$ cat src/rtl/fwd_pkg.sv
// fwd_scoreboard shared types: in-flight entry, select encoding, select width.
// Optional perf counters in the top are enabled with `define FWD_PERF_CNT_EN.
package fwd_pkg;

  localparam int FWD_AW_MAX  = 8;
  localparam int FWD_LAT_MAX = 4;

  localparam int FWD_SEL_REGFILE = 0;

  typedef struct packed {
    logic                   valid;
    logic [FWD_AW_MAX-1:0]  rd;
    logic [FWD_LAT_MAX-1:0] lat;
  } entry_t;

  function automatic int sel_w(input int depth);
    return $clog2(depth + 1);
  endfunction

endpackage

$ cat src/rtl/fwd_scoreboard_if.sv
// ID-side bundle of the forwarding scoreboard.
// master = decoder / EX mux side, slave = fwd_scoreboard.
interface fwd_scoreboard_if
  import fwd_pkg::*;
#(
  parameter int NUM_RD = 2,
  parameter int REG_AW = 5,
  parameter int DEPTH  = 2,
  parameter int LAT_W  = 2
) ();

  localparam int SEL_W = sel_w(DEPTH);

  logic                     id_valid;
  logic                     id_flush;
  logic                     ext_hold;
  logic [NUM_RD*REG_AW-1:0] id_rs;
  logic [REG_AW-1:0]        id_rd;
  logic                     id_reg_write;
  logic [LAT_W-1:0]         id_lat;
  logic                     id_stall;
  logic [NUM_RD*SEL_W-1:0]  ex_fwd_sel;

  modport master (
    output id_valid, id_flush, ext_hold,
    output id_rs, id_rd, id_reg_write, id_lat,
    input  id_stall, ex_fwd_sel
  );

  modport slave (
    input  id_valid, id_flush, ext_hold,
    input  id_rs, id_rd, id_reg_write, id_lat,
    output id_stall, ex_fwd_sel
  );

endinterface

$ cat src/rtl/fwd_port_match.sv
// Youngest-producer search for one read port over the in-flight entries.
// Returns hit, whether that producer is forwardable, and its stage select.
module fwd_port_match
  import fwd_pkg::*;
#(
  parameter int DEPTH = 2,
  parameter int SEL_W = 2
) (
  input  entry_t [DEPTH-1:0]    entries,
  input  logic [FWD_AW_MAX-1:0] rs,
  output logic                  hit,
  output logic                  ready,
  output logic [SEL_W-1:0]      sel
);

  // Scan oldest to youngest so the youngest match is the one left standing.
  always_comb begin
    hit   = 1'b0;
    ready = 1'b0;
    sel   = SEL_W'(FWD_SEL_REGFILE);
    for (int i = DEPTH - 1; i >= 0; i--) begin
      if (entries[i].valid && rs != '0 &&
          entries[i].rd == rs) begin
        hit   = 1'b1;
        ready = int'(entries[i].lat) <= i;
        sel   = SEL_W'(i + 1);
      end
    end
  end

endmodule

$ cat src/rtl/fwd_scoreboard.sv
// Forwarding/hazard unit: shift pipe of destination tags, stall, EX selects.
// `define FWD_PERF_CNT_EN adds saturating stall_cnt / fwd_cnt outputs.
module fwd_scoreboard
  import fwd_pkg::*;
#(
  parameter int NUM_RD = 2,
  parameter int REG_AW = 5,
  parameter int DEPTH  = 2,
  parameter int LAT_W  = 2
) (
  input  logic clk,
  input  logic reset,
  fwd_scoreboard_if.slave bus
`ifdef FWD_PERF_CNT_EN
  ,
  output logic [31:0] stall_cnt,
  output logic [31:0] fwd_cnt
`endif
);

  localparam int SEL_W = sel_w(DEPTH);
  localparam int SW    = NUM_RD * SEL_W;

  entry_t [DEPTH-1:0] pipe;
  entry_t             new_e;
  logic [LAT_W-1:0]   lat_c;
  logic [NUM_RD-1:0]  hit;
  logic [NUM_RD-1:0]  rdy;
  logic [SEL_W-1:0]   psel [NUM_RD];
  logic [SW-1:0]      nsel;
  logic               hazard;
  logic               stall;
  logic               issue;

  for (genvar p = 0; p < NUM_RD; p++) begin : g_port
    fwd_port_match #(
      .DEPTH (DEPTH),
      .SEL_W (SEL_W)
    ) u_match (
      .entries (pipe),
      .rs      (FWD_AW_MAX'(bus.id_rs[p*REG_AW +: REG_AW])),
      .hit     (hit[p]),
      .ready   (rdy[p]),
      .sel     (psel[p])
    );
  end

  // Hazard on any port; flush kills the ID instruction so it cannot stall.
  always_comb begin
    hazard = |(hit & ~rdy);
    stall  = bus.id_valid & ~bus.id_flush & hazard;
    issue  = bus.id_valid & ~bus.id_flush & ~stall;
  end

  assign bus.id_stall = stall;

  // Selects the issuing instruction will carry into EX; zero on bubble.
  always_comb begin
    nsel = '0;
    for (int p = 0; p < NUM_RD; p++) begin
      if (issue && hit[p] && rdy[p]) begin
        nsel[p*SEL_W +: SEL_W] = psel[p];
      end
    end
  end

  // New EX entry; illegal latencies clamp to the last tracked stage.
  always_comb begin
    lat_c = bus.id_lat;
    if (int'(bus.id_lat) >= DEPTH) begin
      lat_c = LAT_W'(DEPTH - 1);
    end
    new_e = '0;
    if (issue && bus.id_reg_write && bus.id_rd != '0) begin
      new_e.valid = 1'b1;
      new_e.rd    = FWD_AW_MAX'(bus.id_rd);
      new_e.lat   = FWD_LAT_MAX'(lat_c);
    end
  end

  // Tag pipe and EX selects advance together unless frozen.
  always_ff @(posedge clk or posedge reset) begin
    if (reset) begin
      pipe           <= '0;
      bus.ex_fwd_sel <= '0;
    end else if (!bus.ext_hold) begin
      for (int i = DEPTH - 1; i > 0; i--) begin
        pipe[i] <= pipe[i-1];
      end
      pipe[0]        <= new_e;
      bus.ex_fwd_sel <= nsel;
    end
  end

`ifdef FWD_PERF_CNT_EN
  // Saturating stall-cycle and forwarded-issue counters.
  always_ff @(posedge clk or posedge reset) begin
    if (reset) begin
      stall_cnt <= '0;
      fwd_cnt   <= '0;
    end else if (!bus.ext_hold) begin
      if (stall && stall_cnt != '1) begin
        stall_cnt <= stall_cnt + 32'd1;
      end
      if (issue && nsel != '0 && fwd_cnt != '1) begin
        fwd_cnt <= fwd_cnt + 32'd1;
      end
    end
  end
`endif

endmodule
$ cat src/flat_wrapper.sv
// flat-port wrapper written by rule: the top's interface ports become plain ports
module fwd_scoreboard_flat import fwd_pkg::*;
#(
  parameter int NUM_RD = 2,
  parameter int REG_AW = 5,
  parameter int DEPTH  = 2,
  parameter int LAT_W  = 2
)
  (clk, reset, bus_id_valid, bus_id_flush, bus_ext_hold, bus_id_rs, bus_id_rd, bus_id_reg_write, bus_id_lat, bus_id_stall, bus_ex_fwd_sel);
  fwd_scoreboard_if #(.NUM_RD(NUM_RD), .REG_AW(REG_AW), .DEPTH(DEPTH), .LAT_W(LAT_W)) bus_i ();
  input  logic clk;
  input  logic reset;
  input wire logic [$bits(bus_i.id_valid)-1:0] bus_id_valid;
  input wire logic [$bits(bus_i.id_flush)-1:0] bus_id_flush;
  input wire logic [$bits(bus_i.ext_hold)-1:0] bus_ext_hold;
  input wire logic [$bits(bus_i.id_rs)-1:0] bus_id_rs;
  input wire logic [$bits(bus_i.id_rd)-1:0] bus_id_rd;
  input wire logic [$bits(bus_i.id_reg_write)-1:0] bus_id_reg_write;
  input wire logic [$bits(bus_i.id_lat)-1:0] bus_id_lat;
  output wire logic [$bits(bus_i.id_stall)-1:0] bus_id_stall;
  output wire logic [$bits(bus_i.ex_fwd_sel)-1:0] bus_ex_fwd_sel;
  assign bus_i.id_valid = bus_id_valid;
  assign bus_i.id_flush = bus_id_flush;
  assign bus_i.ext_hold = bus_ext_hold;
  assign bus_i.id_rs = bus_id_rs;
  assign bus_i.id_rd = bus_id_rd;
  assign bus_i.id_reg_write = bus_id_reg_write;
  assign bus_i.id_lat = bus_id_lat;
  assign bus_id_stall = bus_i.id_stall;
  assign bus_ex_fwd_sel = bus_i.ex_fwd_sel;
  fwd_scoreboard #(.NUM_RD(NUM_RD), .REG_AW(REG_AW), .DEPTH(DEPTH), .LAT_W(LAT_W)) u_core (.clk(clk), .reset(reset), .bus(bus_i));
endmodule
$ cat config.mk
export PLATFORM = ihp-sg13g2
export DESIGN_NAME = fwd_scoreboard_flat
export DESIGN_NICKNAME = d
export VERILOG_FILES = /design/src/rtl/fwd_pkg.sv /design/src/rtl/fwd_scoreboard_if.sv /design/src/rtl/fwd_port_match.sv /design/src/rtl/fwd_scoreboard.sv /design/src/flat_wrapper.sv
export SDC_FILE = /design/constraint.sdc
export NUM_CORES = 1
export LEC_CHECK = 0
export ABC_CLOCK_PERIOD_IN_PS = 3500
export BUFFER_PORTS_ARGS = -buffer_cell sg13g2_buf_4
export CAP_MARGIN = 40
export CORE_MARGIN = 22
export CORE_UTILIZATION = 35
export DETAILED_ROUTE_END_ITERATION = 12
export PLACE_DENSITY = 0.64
export SLEW_MARGIN = 20
export SYNTH_ARGS = -nofsm -noshare
export SYNTH_HDL_FRONTEND = slang
export SYNTH_SLANG_ARGS = --single-unit
$ cat constraint.sdc
create_clock -name clk -period 3.5 [get_ports clk]
set_input_delay 0.7 -clock clk [delete_from_list [all_inputs] [get_ports clk]]
set_output_delay 0.7 -clock clk [all_outputs]
set_load 0.005 [all_outputs]
## After elaboration in Yosys (flattened, before gate mapping)

Cells that the tools add are included.
Widths: inputs -> output; s select.

| storage, ports and cells | value |
|---|---|
| register bits | 30 |
| output and inout port bits | 5 |

| cells by class | value |
|---|---|
| magnitude comparators | 3 |
| equal/unequal tests | 4 |
| mux-type cells | 16 |
| bitwise operators | 7 |
| reductions and logical operators | 18 |

Operators with widths:

| kind | number |
|---|---|
| $eq 8x5->1 | 4 |
| $reduce_bool 8->1 | 2 |
| $logic_and 1x1->1 | 14 |
| $mux 2 | 7 |
| $mux 13 | 1 |
| $le 4x1->1 const B | 2 |
| $mux 1 | 8 |
| $reduce_bool 5->1 | 1 |
| $and 1x1->1 | 3 |
| $and 2x2->2 | 1 |
| $ge 2x2->1 const B | 1 |
| $not 1->1 | 2 |
| $not 2->2 | 1 |
| $reduce_or 2->1 | 1 |

## Logic depth before layout (Yosys ltp)

Gate-level depths: netlist of the first run.

| depth | value |
|---|---|
| word-level depth | 14 |
| depth in mapped cells | 5 |

## Hierarchy

A second synthesis of the first run with hierarchy kept.

| second synthesis, totals | value |
|---|---|
| cells, all modules | 147 |
| area, all modules | 2,347.8 um^2 |

Modules (own cells, without submodules):

| module | times used | cells an instance | area an instance (um^2) | seq. area each (um^2) |
|---|---|---|---|---|
| fwd_scoreboard | 1 | 77 | 1,466.0 | 881.8 |
| fwd_port_match | 2 | 35 | 440.9 | 0.0 |

## Least setup slack after synthesis of the first run

Ideal clock, no wire load.

| timing | value |
|---|---|
| path type | input port to output port |
| start point | input port bus_id_rs[7] |
| end point | output port bus_id_stall |
| data arrival time | 1,456 ps |
| path slack | 1,344 ps |
| stages on the path | 5 |
| cells stage by stage | xor2_1 nor4_2 nand4_1 a21oi_2 and2_1 |

| on the way | value |
|---|---|
| cells in the longest elaborated chain, start to end | 9 |

Ends and longest elaborated chain:

| item | line | source |
|---|---|---|
| start, declared | flat_wrapper.sv:16 | `input wire logic [$bits(bus_i.id_rs)-1:0] bus_id_rs;` |
| $reduce_bool 8->1 | fwd_port_match.sv:22 | `if (entries[i].valid && rs != '0 &&` |
| $logic_and 1x1->1 (2 in a row) | fwd_port_match.sv:22 |  |
| $mux 1 (2 in a row) | fwd_port_match.sv:22 |  |
| $not 2->2 | fwd_scoreboard.sv:50 | `hazard = \|(hit & ~rdy);` |
| $and 2x2->2 (*) | fwd_scoreboard.sv:50 |  |
| $reduce_or 2->1 (*) | fwd_scoreboard.sv:50 |  |
| $and 1x1->1 (*) | fwd_scoreboard.sv:51 | `stall = bus.id_valid & ~bus.id_flush & hazard;` |
| end, declared | flat_wrapper.sv:20 | `output wire logic [$bits(bus_i.id_stall)-1:0] bus_id_stall;` |

Mark *: on every way between the ends. The rest lies on a longest branch, timed or not.

## Worst setup path after layout of the first run

Same ends and word-level chain as after synthesis.

==> results of run 1 <==
-- through the flow --
step	hold WS, ns	cell area [sq um]	setup WS (ns)	utilization	instances
2_1_floorplan	0.267	1760	1.34	-	99
3_5_place_dp	0.286	2180	1.17	0.454	129
4_1_cts	0.297	2270	1.17	0.472	137
5_1_grt	0.317	2270	1.08	0.472	137
6_report	0.292	2270	1.17	0.472	137
3_3_place_gp	0.286	2180	1.19	0.454	129
-- Yosys cell counts (2+ instances only) --
library cell | count | share of area
o21ai_1 | 11 | 0.057
nand4_1 | 5 | 0.031
nor2b_1 | 2 | 0.010
xnor2_1 | 6 | 0.049
dfrbpq_1 | 17 | 0.47
nand3_1 | 6 | 0.031
inv_1 | 2 | 0.0062
and4_1 | 2 | 0.016
mux2_1 | 5 | 0.051
nor4_1 | 3 | 0.019
nor4_2 | 2 | 0.025
xor2_1 | 14 | 0.12
nor3_1 | 2 | 0.010
nand2_1 | 12 | 0.049
buf_1 | 3 | 0.012
nand2b_1 | 3 | 0.015
-- worst max-delay path, stage by stage --
cell and delay (ns):
buf_4 0.07, xor2_1 0.10, nor4_2 0.15, nand4_1 0.26
a21oi_2 0.16, and2_1 0.11, buf_4 0.08
-- final cells by class --
type | instances | area (sq um) | share of cell area
timing repair buffer | 33 | 435 | 0.192
clock inverter | 3 | 16.3 | 0.00721
inverter | 2 | 10.9 | 0.00480
clock buffer | 5 | 72.6 | 0.0320
sequential | 17 | 833 | 0.367
multi-input combinational | 77 | 898 | 0.396
-- final timing paths --
check / depth (start not counted) / from / slack (ns) / end
setup / recovery: 7 / bus_id_rs[7] / 1.17 / bus_id_stall
hold / removal: 2 / u_core.pipe[0] / 0.29 / u_core.pipe[0]
setup reg to reg: 6 / u_core.pipe[8] / 2.19 / u_core.pipe[12]
hold reg to reg: 2 / u_core.pipe[0] / 0.29 / u_core.pipe[0]
max in group asynchronous: 3 / reset / 2.45 / u_core.bus.ex_fwd_sel[2]
min in group asynchronous: 2 / reset / 0.73 / u_core.pipe[0]
-- per-layer routing --
metal	GRT usage	wire, microns	vias to the layer above
Metal1	-	-	435
Metal2	0.109	1980	342
Metal3	0.0634	1490	2
Metal4	0	19	0
Metal5	0	0	-
-- logic make-up after synthesis --
family / synth area share
and+or+nand+nor: 0.217
xor gates and xnor gates: 0.165
buffers and inverters: 0.0185
DFF: 0.472
muxes: 0.0628
AOI/OAI and AO/OA: 0.0648
-- placed cells by master (no fill, tap or decap) --
cell / count
mux2_1: 5
nor2b_1: 2
nor4_1: 3
xnor2_1: 6
nand3_1: 6
nor3_1: 2
nand2_1: 12
and4_1: 2
and2_1: 1
buf_1: 6
nor4_2: 2
nand4_1: 5
dfrbpq_1: 17
buf_4: 32
or2_1: 1
nand2b_1: 3
o21ai_1: 11
inv_1: 5
a21oi_2: 1
mux2_2: 1
xor2_1: 14
-- state kept, by name, indices dropped and copies added (netlist names) --
| signal | flops |
|---|---|
| u_core.pipe | 13 |
| u_core.bus.ex_fwd_sel | 4 |
-- power by group --
| group | switching (uW) | total, uW | internal, uW |
|---|---|---|---|
| Sequential | 4.62 | 276 | 271 |
| Combinational | 17.5 | 43.0 | 25.5 |
| Clock | 46.5 | 102 | 55.0 |
==> out/results.ini, run 1 <==
[yosys]
synth_flop_cell = dfrbpq_1
ys_warn_count = 1
synth_cell_type_count = 20
syn_nets = 122
syn_area_per_cell_sq_um = 17.8
synth_area_sq_um = 1760
yosys_register_bits = 17
synthCells = 99
yosysSeqAreaShare = 0.472

[power]
power_leakage_uw = 0.169
finalPower_uw = 420
powerDensity_nw_per_um2 = 185
irDropWorstVdd_mv = 1.92

[floorplanning]
core_sq_um = 4800
tap_cells = 0
fp.dieArea_sq_um = 13200
num_rows = 18
die_width_microns = 115
ios = 28
start_util = 0.367
die_h_microns = 115

[sta]
period_share = 0.664
relSlewSlack = 0.900
hold_viol_final = 0
setup_viol = 0
drv_fanout = 0
rsz0062_at_grt = false
tightest_slew_ns = 0.252
finClkSkew_ns = 0.00414
tns_ns = 0
period_needed_ns = 2.33
drv_slew = 0
timing.fmax_mhz = 430

[drt]
viasPerCell = 5.69
drc = 0
ant_nets = 0
wl_per_cell_microns = 25.5
vias = 779
drtPass1Iterations = 3
drt_iter0_markers = 49
routed_wl_microns = 3500

[place]
port_buffers = 27
place_hpwl_microns = 2930
gp_congestion = 0.517

[job]
max_cap_violations = 0

[final_layout]
nets = 159
nFillCells = 298
antenna_cells = 0
syn2layout_area_growth_pct = 28.5
drive_gt1_frac = 0.263

[cts]
postCtsHoldBufs = 0
cts_buffer_depth = 2
clock_sinks = 17
cts_setup_buffers = 0
cts_inserted_buffers = 5
root_buffer = buf_4
cts_resized = 0
clk_pin_slew_worst_paths_ns = 0.04
clk_latency_ns = 0.19
htree_levels = 2
cts_tree = done

[setup_path]
critical_path_class = in2out
cp.required_ns = 2.80
cp_data_arrival_time_ns = 1.63
worstSetupStartpointType = input port
cp_max_fo = 4
end_kind = output pin

[outcome]
outcome = completed

[global_route]
grt_pass1_wl_microns = 5590
first_global_vias = 882
grt.overflow.total = 0
grt_max_degree = 9
grt_usage = 0.0416
antenna_found_initial = 0

[hold_path]
hold_class = reg2reg

No activity file was read; power rests on OpenSTA's default activity.
==> run 2: changes to the inputs <==
Settings changed: ABC_CLOCK_PERIOD_IN_PS 3500 to 2200.
Clock period 3.5 ns to 2.2 ns, I/O delays scaled along.
==> run 2 against run 1 <==
Effect of this change: non-clock buffer count unchanged; sequential share of layout area unchanged; final cell count unchanged; register-to-register slack worse by 1.3 ns; via count down 1.3%.
==> out/results.ini, run 2 (synthesis results as in run 1) <==
[outcome]
outcome = completed

[final_layout]
top_register = u_core.pipe
nets = 159
nFillCells = 293
antenna_cells = 0
largest_reg_flops = 13
drive_gt1_frac = 0.263
final_common_cell = buf_4
stdcell_count = 137
layout_common_cells = 32 x buf_4, 17 x dfrbpq_1, 14 x xor2_1, 12 x nand2_1, 11 x o21ai_1
syn2layout_area_growth_pct = 28.5
post-route-util = 0.472
largestRegisters = u_core.pipe x13, u_core.bus.ex_fwd_sel x4

[sta]
tns_ns = 0
timing.fmax_mhz = 553
setup_viol = 0
rsz0062_at_grt = false
period_share = 0.821
drv_fanout = 0
setup_slack_ns = 0.393
finClkSkew_ns = 0.00561
relSlewSlack = 0.906
hold_viol_final = 0
drv_slew = 0
period_needed_ns = 1.81
tightest_slew_ns = 0.235

[drt]
viasPerCell = 5.61
routed_wl_microns = 3440
drt_iter0_markers = 29
dr_wl_metal3_microns = 1450
ant_nets = 0
drc = 0
drt-metal2-wl_microns = 1970
wl_per_cell_microns = 25.1
vias = 769
dr_wl_metal4_microns = 13
drtPass1Iterations = 3

[job]
max_cap_violations = 0

[cts]
clk_pin_slew_worst_paths_ns = 0.04
htree_levels = 2
root_buffer = buf_4
postCtsHoldBufs = 0
cts_setup_buffers = 0
clock_sinks = 17
cts_inserted_buffers = 5
cts_tree = done
cts_resized = 0
cts_buffer_depth = 2
clk_latency_ns = 0.19

[global_route]
grt_use_metal3 = 0.0620
use_metal2 = 0.105
grt.overflow.total = 0
grt_usage = 0.0404
antenna_found_initial = 0
grt_pass1_wl_microns = 5410
grt_max_degree = 9
first_global_vias = 863
use_metal4 = 0
grt-busiest-layer = Metal2

[setup_path]
cp_max_fo = 4
worstSetupStartpointType = input port
crit_family = simple AND/OR/NAND/NOR gates
end_kind = output pin
critical_path_class = in2out
crit_path_top_delay_cell = nand4_1
critical-path-max-stage-delay_ns = 0.25
crit_chain = buf_4, xor2_1, nor4_2, nand4_1, a21oi_2, and2_1, buf_4
crit_top_cell = buf_4
crit_buf_inv = 2
cp_data_arrival_time_ns = 1.37
cp.required_ns = 1.76

[floorplanning]
core_sq_um = 4800
fp.dieArea_sq_um = 13200
die_h_microns = 115
die_width_microns = 115
num_rows = 18
ios = 28
start_util = 0.367
tap_cells = 0

[place]
pre_cts_slack_ns = 0.396
dp.cells = 129
port_buffers = 27
place_hpwl_microns = 2920
gp_congestion = 0.517

[hold_path]
hold_class = reg2reg

[power]
finalPower_uw = 669
power_leakage_uw = 0.169
powerDensity_nw_per_um2 = 295
irDropWorstVdd_mv = 3.29

-- run 2: per-stage QoR --
stage	area [sq um]	hold slack (ns)
global route	2270	0.319
detailed placement	2180	0.285
finish	2270	0.294
CTS	2270	0.297
floorplan	1760	0.267
global placement	2180	0.286
-- run 2: where the power goes --
part           internal (uW)  switching [uW]
Sequential               431            7.24
Clock                   87.5            75.0
Combinational           40.5            27.5
Total                    559             110
-- run 2: area by class of cell --
type,count,area [sq um],area share
timing repair buffer,33,435,0.192
clock buffer,5,72.6,0.0320
sequential,17,833,0.367
inverter,2,10.9,0.00480
clock inverter,3,16.3,0.00721
multi-input combinational,77,898,0.396
-- run 2: worst paths after layout --
kind / startpoint / endpoint / slack [ns] / depth (start not counted)
setup / recovery: bus_id_rs[7] / bus_id_stall / 0.39 / 7
hold / removal: u_core.pipe[0] / u_core.pipe[0] / 0.29 / 2
setup reg to reg: u_core.pipe[6] / u_core.pipe[12] / 0.89 / 6
hold reg to reg: u_core.pipe[0] / u_core.pipe[0] / 0.29 / 2
max in group asynchronous: reset / u_core.bus.ex_fwd_sel[2] / 1.43 / 3
min in group asynchronous: reset / u_core.pipe[0] / 0.47 / 2
-- run 2: worst reg2reg max path, stage delays in order (launching register included) --
cell	delay (ns)
dfrbpq_1	0.22
xor2_1	0.13
nor4_2	0.15
nand4_1	0.25
a21oi_2	0.16
buf_1	0.18
o21ai_1	0.10
-- run 2: layer usage --
metal | vias to the layer above | share of wire
Metal1 | 436 | -
Metal2 | 331 | 0.57
Metal3 | 2 | 0.42
Metal4 | 0 | 0.0038
Metal5 | - | 0
==> run 3: changes to the inputs <==
Settings changed: ABC_CLOCK_PERIOD_IN_PS 2200 to 1600, PLACE_DENSITY 0.64 to 0.66.
Clock period 2.2 ns to 1.6 ns, I/O delays scaled along.
==> run 3 against run 2 <==
Effect of this change: sequential power up 38%; clock power grew 34%; critical path type is now reg2out; power is 37% higher; largest power group unchanged; largest cell class unchanged.
==> out/results.ini, run 3 (synthesis results as in run 1) <==
[sta]
timing.fmax_mhz = 662
setup_viol = 0
drv_fanout = 0
relSlewSlack = 0.911
period_share = 0.944
setup_slack_ns = 0.0904
period_needed_ns = 1.51
tightest_slew_ns = 0.223
rsz0062_at_grt = false
hold_viol_final = 0
finClkSkew_ns = 0.00218
drv_slew = 0
tns_ns = 0

[final_layout]
top_register = u_core.pipe
nets = 163
final_common_cell = buf_4
layout_common_cells = 32 x buf_4, 17 x dfrbpq_1, 14 x xor2_1, 12 x nand2_1, 11 x o21ai_1
post-route-util = 0.478
drive_gt1_frac = 0.255
largestRegisters = u_core.pipe x13, u_core.bus.ex_fwd_sel x4
syn2layout_area_growth_pct = 30.1
largest_reg_flops = 13
antenna_cells = 0

[floorplanning]
die_h_microns = 115
die_width_microns = 115
core_sq_um = 4800
tap_cells = 0
fp.dieArea_sq_um = 13200
num_rows = 18
ios = 28
start_util = 0.367

[global_route]
antenna_found_initial = 0
grt_usage = 0.0415
grt.overflow.total = 0
grt_max_degree = 9
grt_pass1_wl_microns = 5620
first_global_vias = 853

[setup_path]
worst-r2r-setup-slack_ns = 0.29
cp_max_fo = 4
end_kind = output pin
r2r-start = u_core.pipe[6]
worstSetupStartpointType = flop
r2r-end = u_core.pipe[5]
r2r_cells = 7
cp_data_arrival_time_ns = 1.19
timing.critical_path.from = u_core.pipe[6]
cp.required_ns = 1.28
critical_path_class = reg2out

[cts]
root_buffer = buf_4
cts_tree = done
cts_resized = 0
cts_inserted_buffers = 5
cts_buffer_depth = 2
htree_levels = 2
clk_latency_ns = 0.18
clk_pin_slew_worst_paths_ns = 0.04
clock_sinks = 17
postCtsHoldBufs = 0

[power]
irDropWorstVdd_mv = 1.74
power_leakage_uw = 0.169
powerDensity_nw_per_um2 = 399

[job]
max_cap_violations = 0

[drt]
vias = 798
drt-metal2-wl_microns = 1920
dr_wl_metal4_microns = 57
drc = 0
drtPass1Iterations = 4
viasPerCell = 5.66
ant_nets = 0
drt_iter0_markers = 31
wl_per_cell_microns = 25.4
routed_wl_microns = 3580
dr_wl_metal3_microns = 1600

[place]
port_buffers = 27
place_hpwl_microns = 3030
pre_cts_slack_ns = 0.112
gp_congestion = 0.533

[hold_path]
hold_class = reg2reg
hold-path-cell-count = 2
hold_start = u_core.bus.ex_fwd_sel[1]
min_to = u_core.bus.ex_fwd_sel[1]

[outcome]
outcome = completed

run 3: worst max path at each step:
stage	cells after the start	slack, ns	end
after floorplan	5	0.20	bus_id_stall
after global placement	7	0.14	bus_id_stall
after detailed placement	7	0.11	bus_id_stall
after CTS	6	0.05	bus_id_stall
after global routing	6	0.01	bus_id_stall
final	6	0.09	bus_id_stall
run 3: critical path, stage by stage (launching register included):
cell and delay, ns:
dfrbpq_1 0.22, xor2_1 0.13, nor4_2 0.15, nand4_1 0.19
a21oi_2 0.12, and2_1 0.10, buf_4 0.09
run 3: layer usage:
layer | global-route usage | vias up | share of wire
Metal1 | - | 446 | -
Metal4 | 0 | 0 | 0.016
Metal5 | 0 | - | 0
Metal3 | 0.0659 | 11 | 0.45
Metal2 | 0.105 | 341 | 0.54
run 3: timing repair:
action / 4_1_cts / 5_1_grt
setup endpoints to repair: 0 / 1
hold endpoints to repair: 0 / 0
setup buffers: 0 / 0
run 3: stage by stage:
stage	area [sq um]	std cells	hold slack, ns	power [uW]
after floorplan	1760	99	0.267	655
after global placement	2210	133	0.286	702
after detailed placement	2210	133	0.285	705
after CTS	2300	141	0.298	923
after global routing	2300	141	0.302	954
final	2300	141	0.295	916
run 3: final cells by class:
class / count / area (sq um)
clock buffers: 5 / 72.6
clock inverters: 3 / 16.3
fillers: 285 / 2510
inverters: 2 / 10.9
multi-input cells: 77 / 898
flip-flops and latches: 17 / 833
repair buffers: 37 / 464
run 3: report_power, final:
group | total, uW | switching [uW] | internal, uW
clock network | 218 | 97.8 | 120
registers | 603 | 9.99 | 593
logic | 95.3 | 39.2 | 56.1
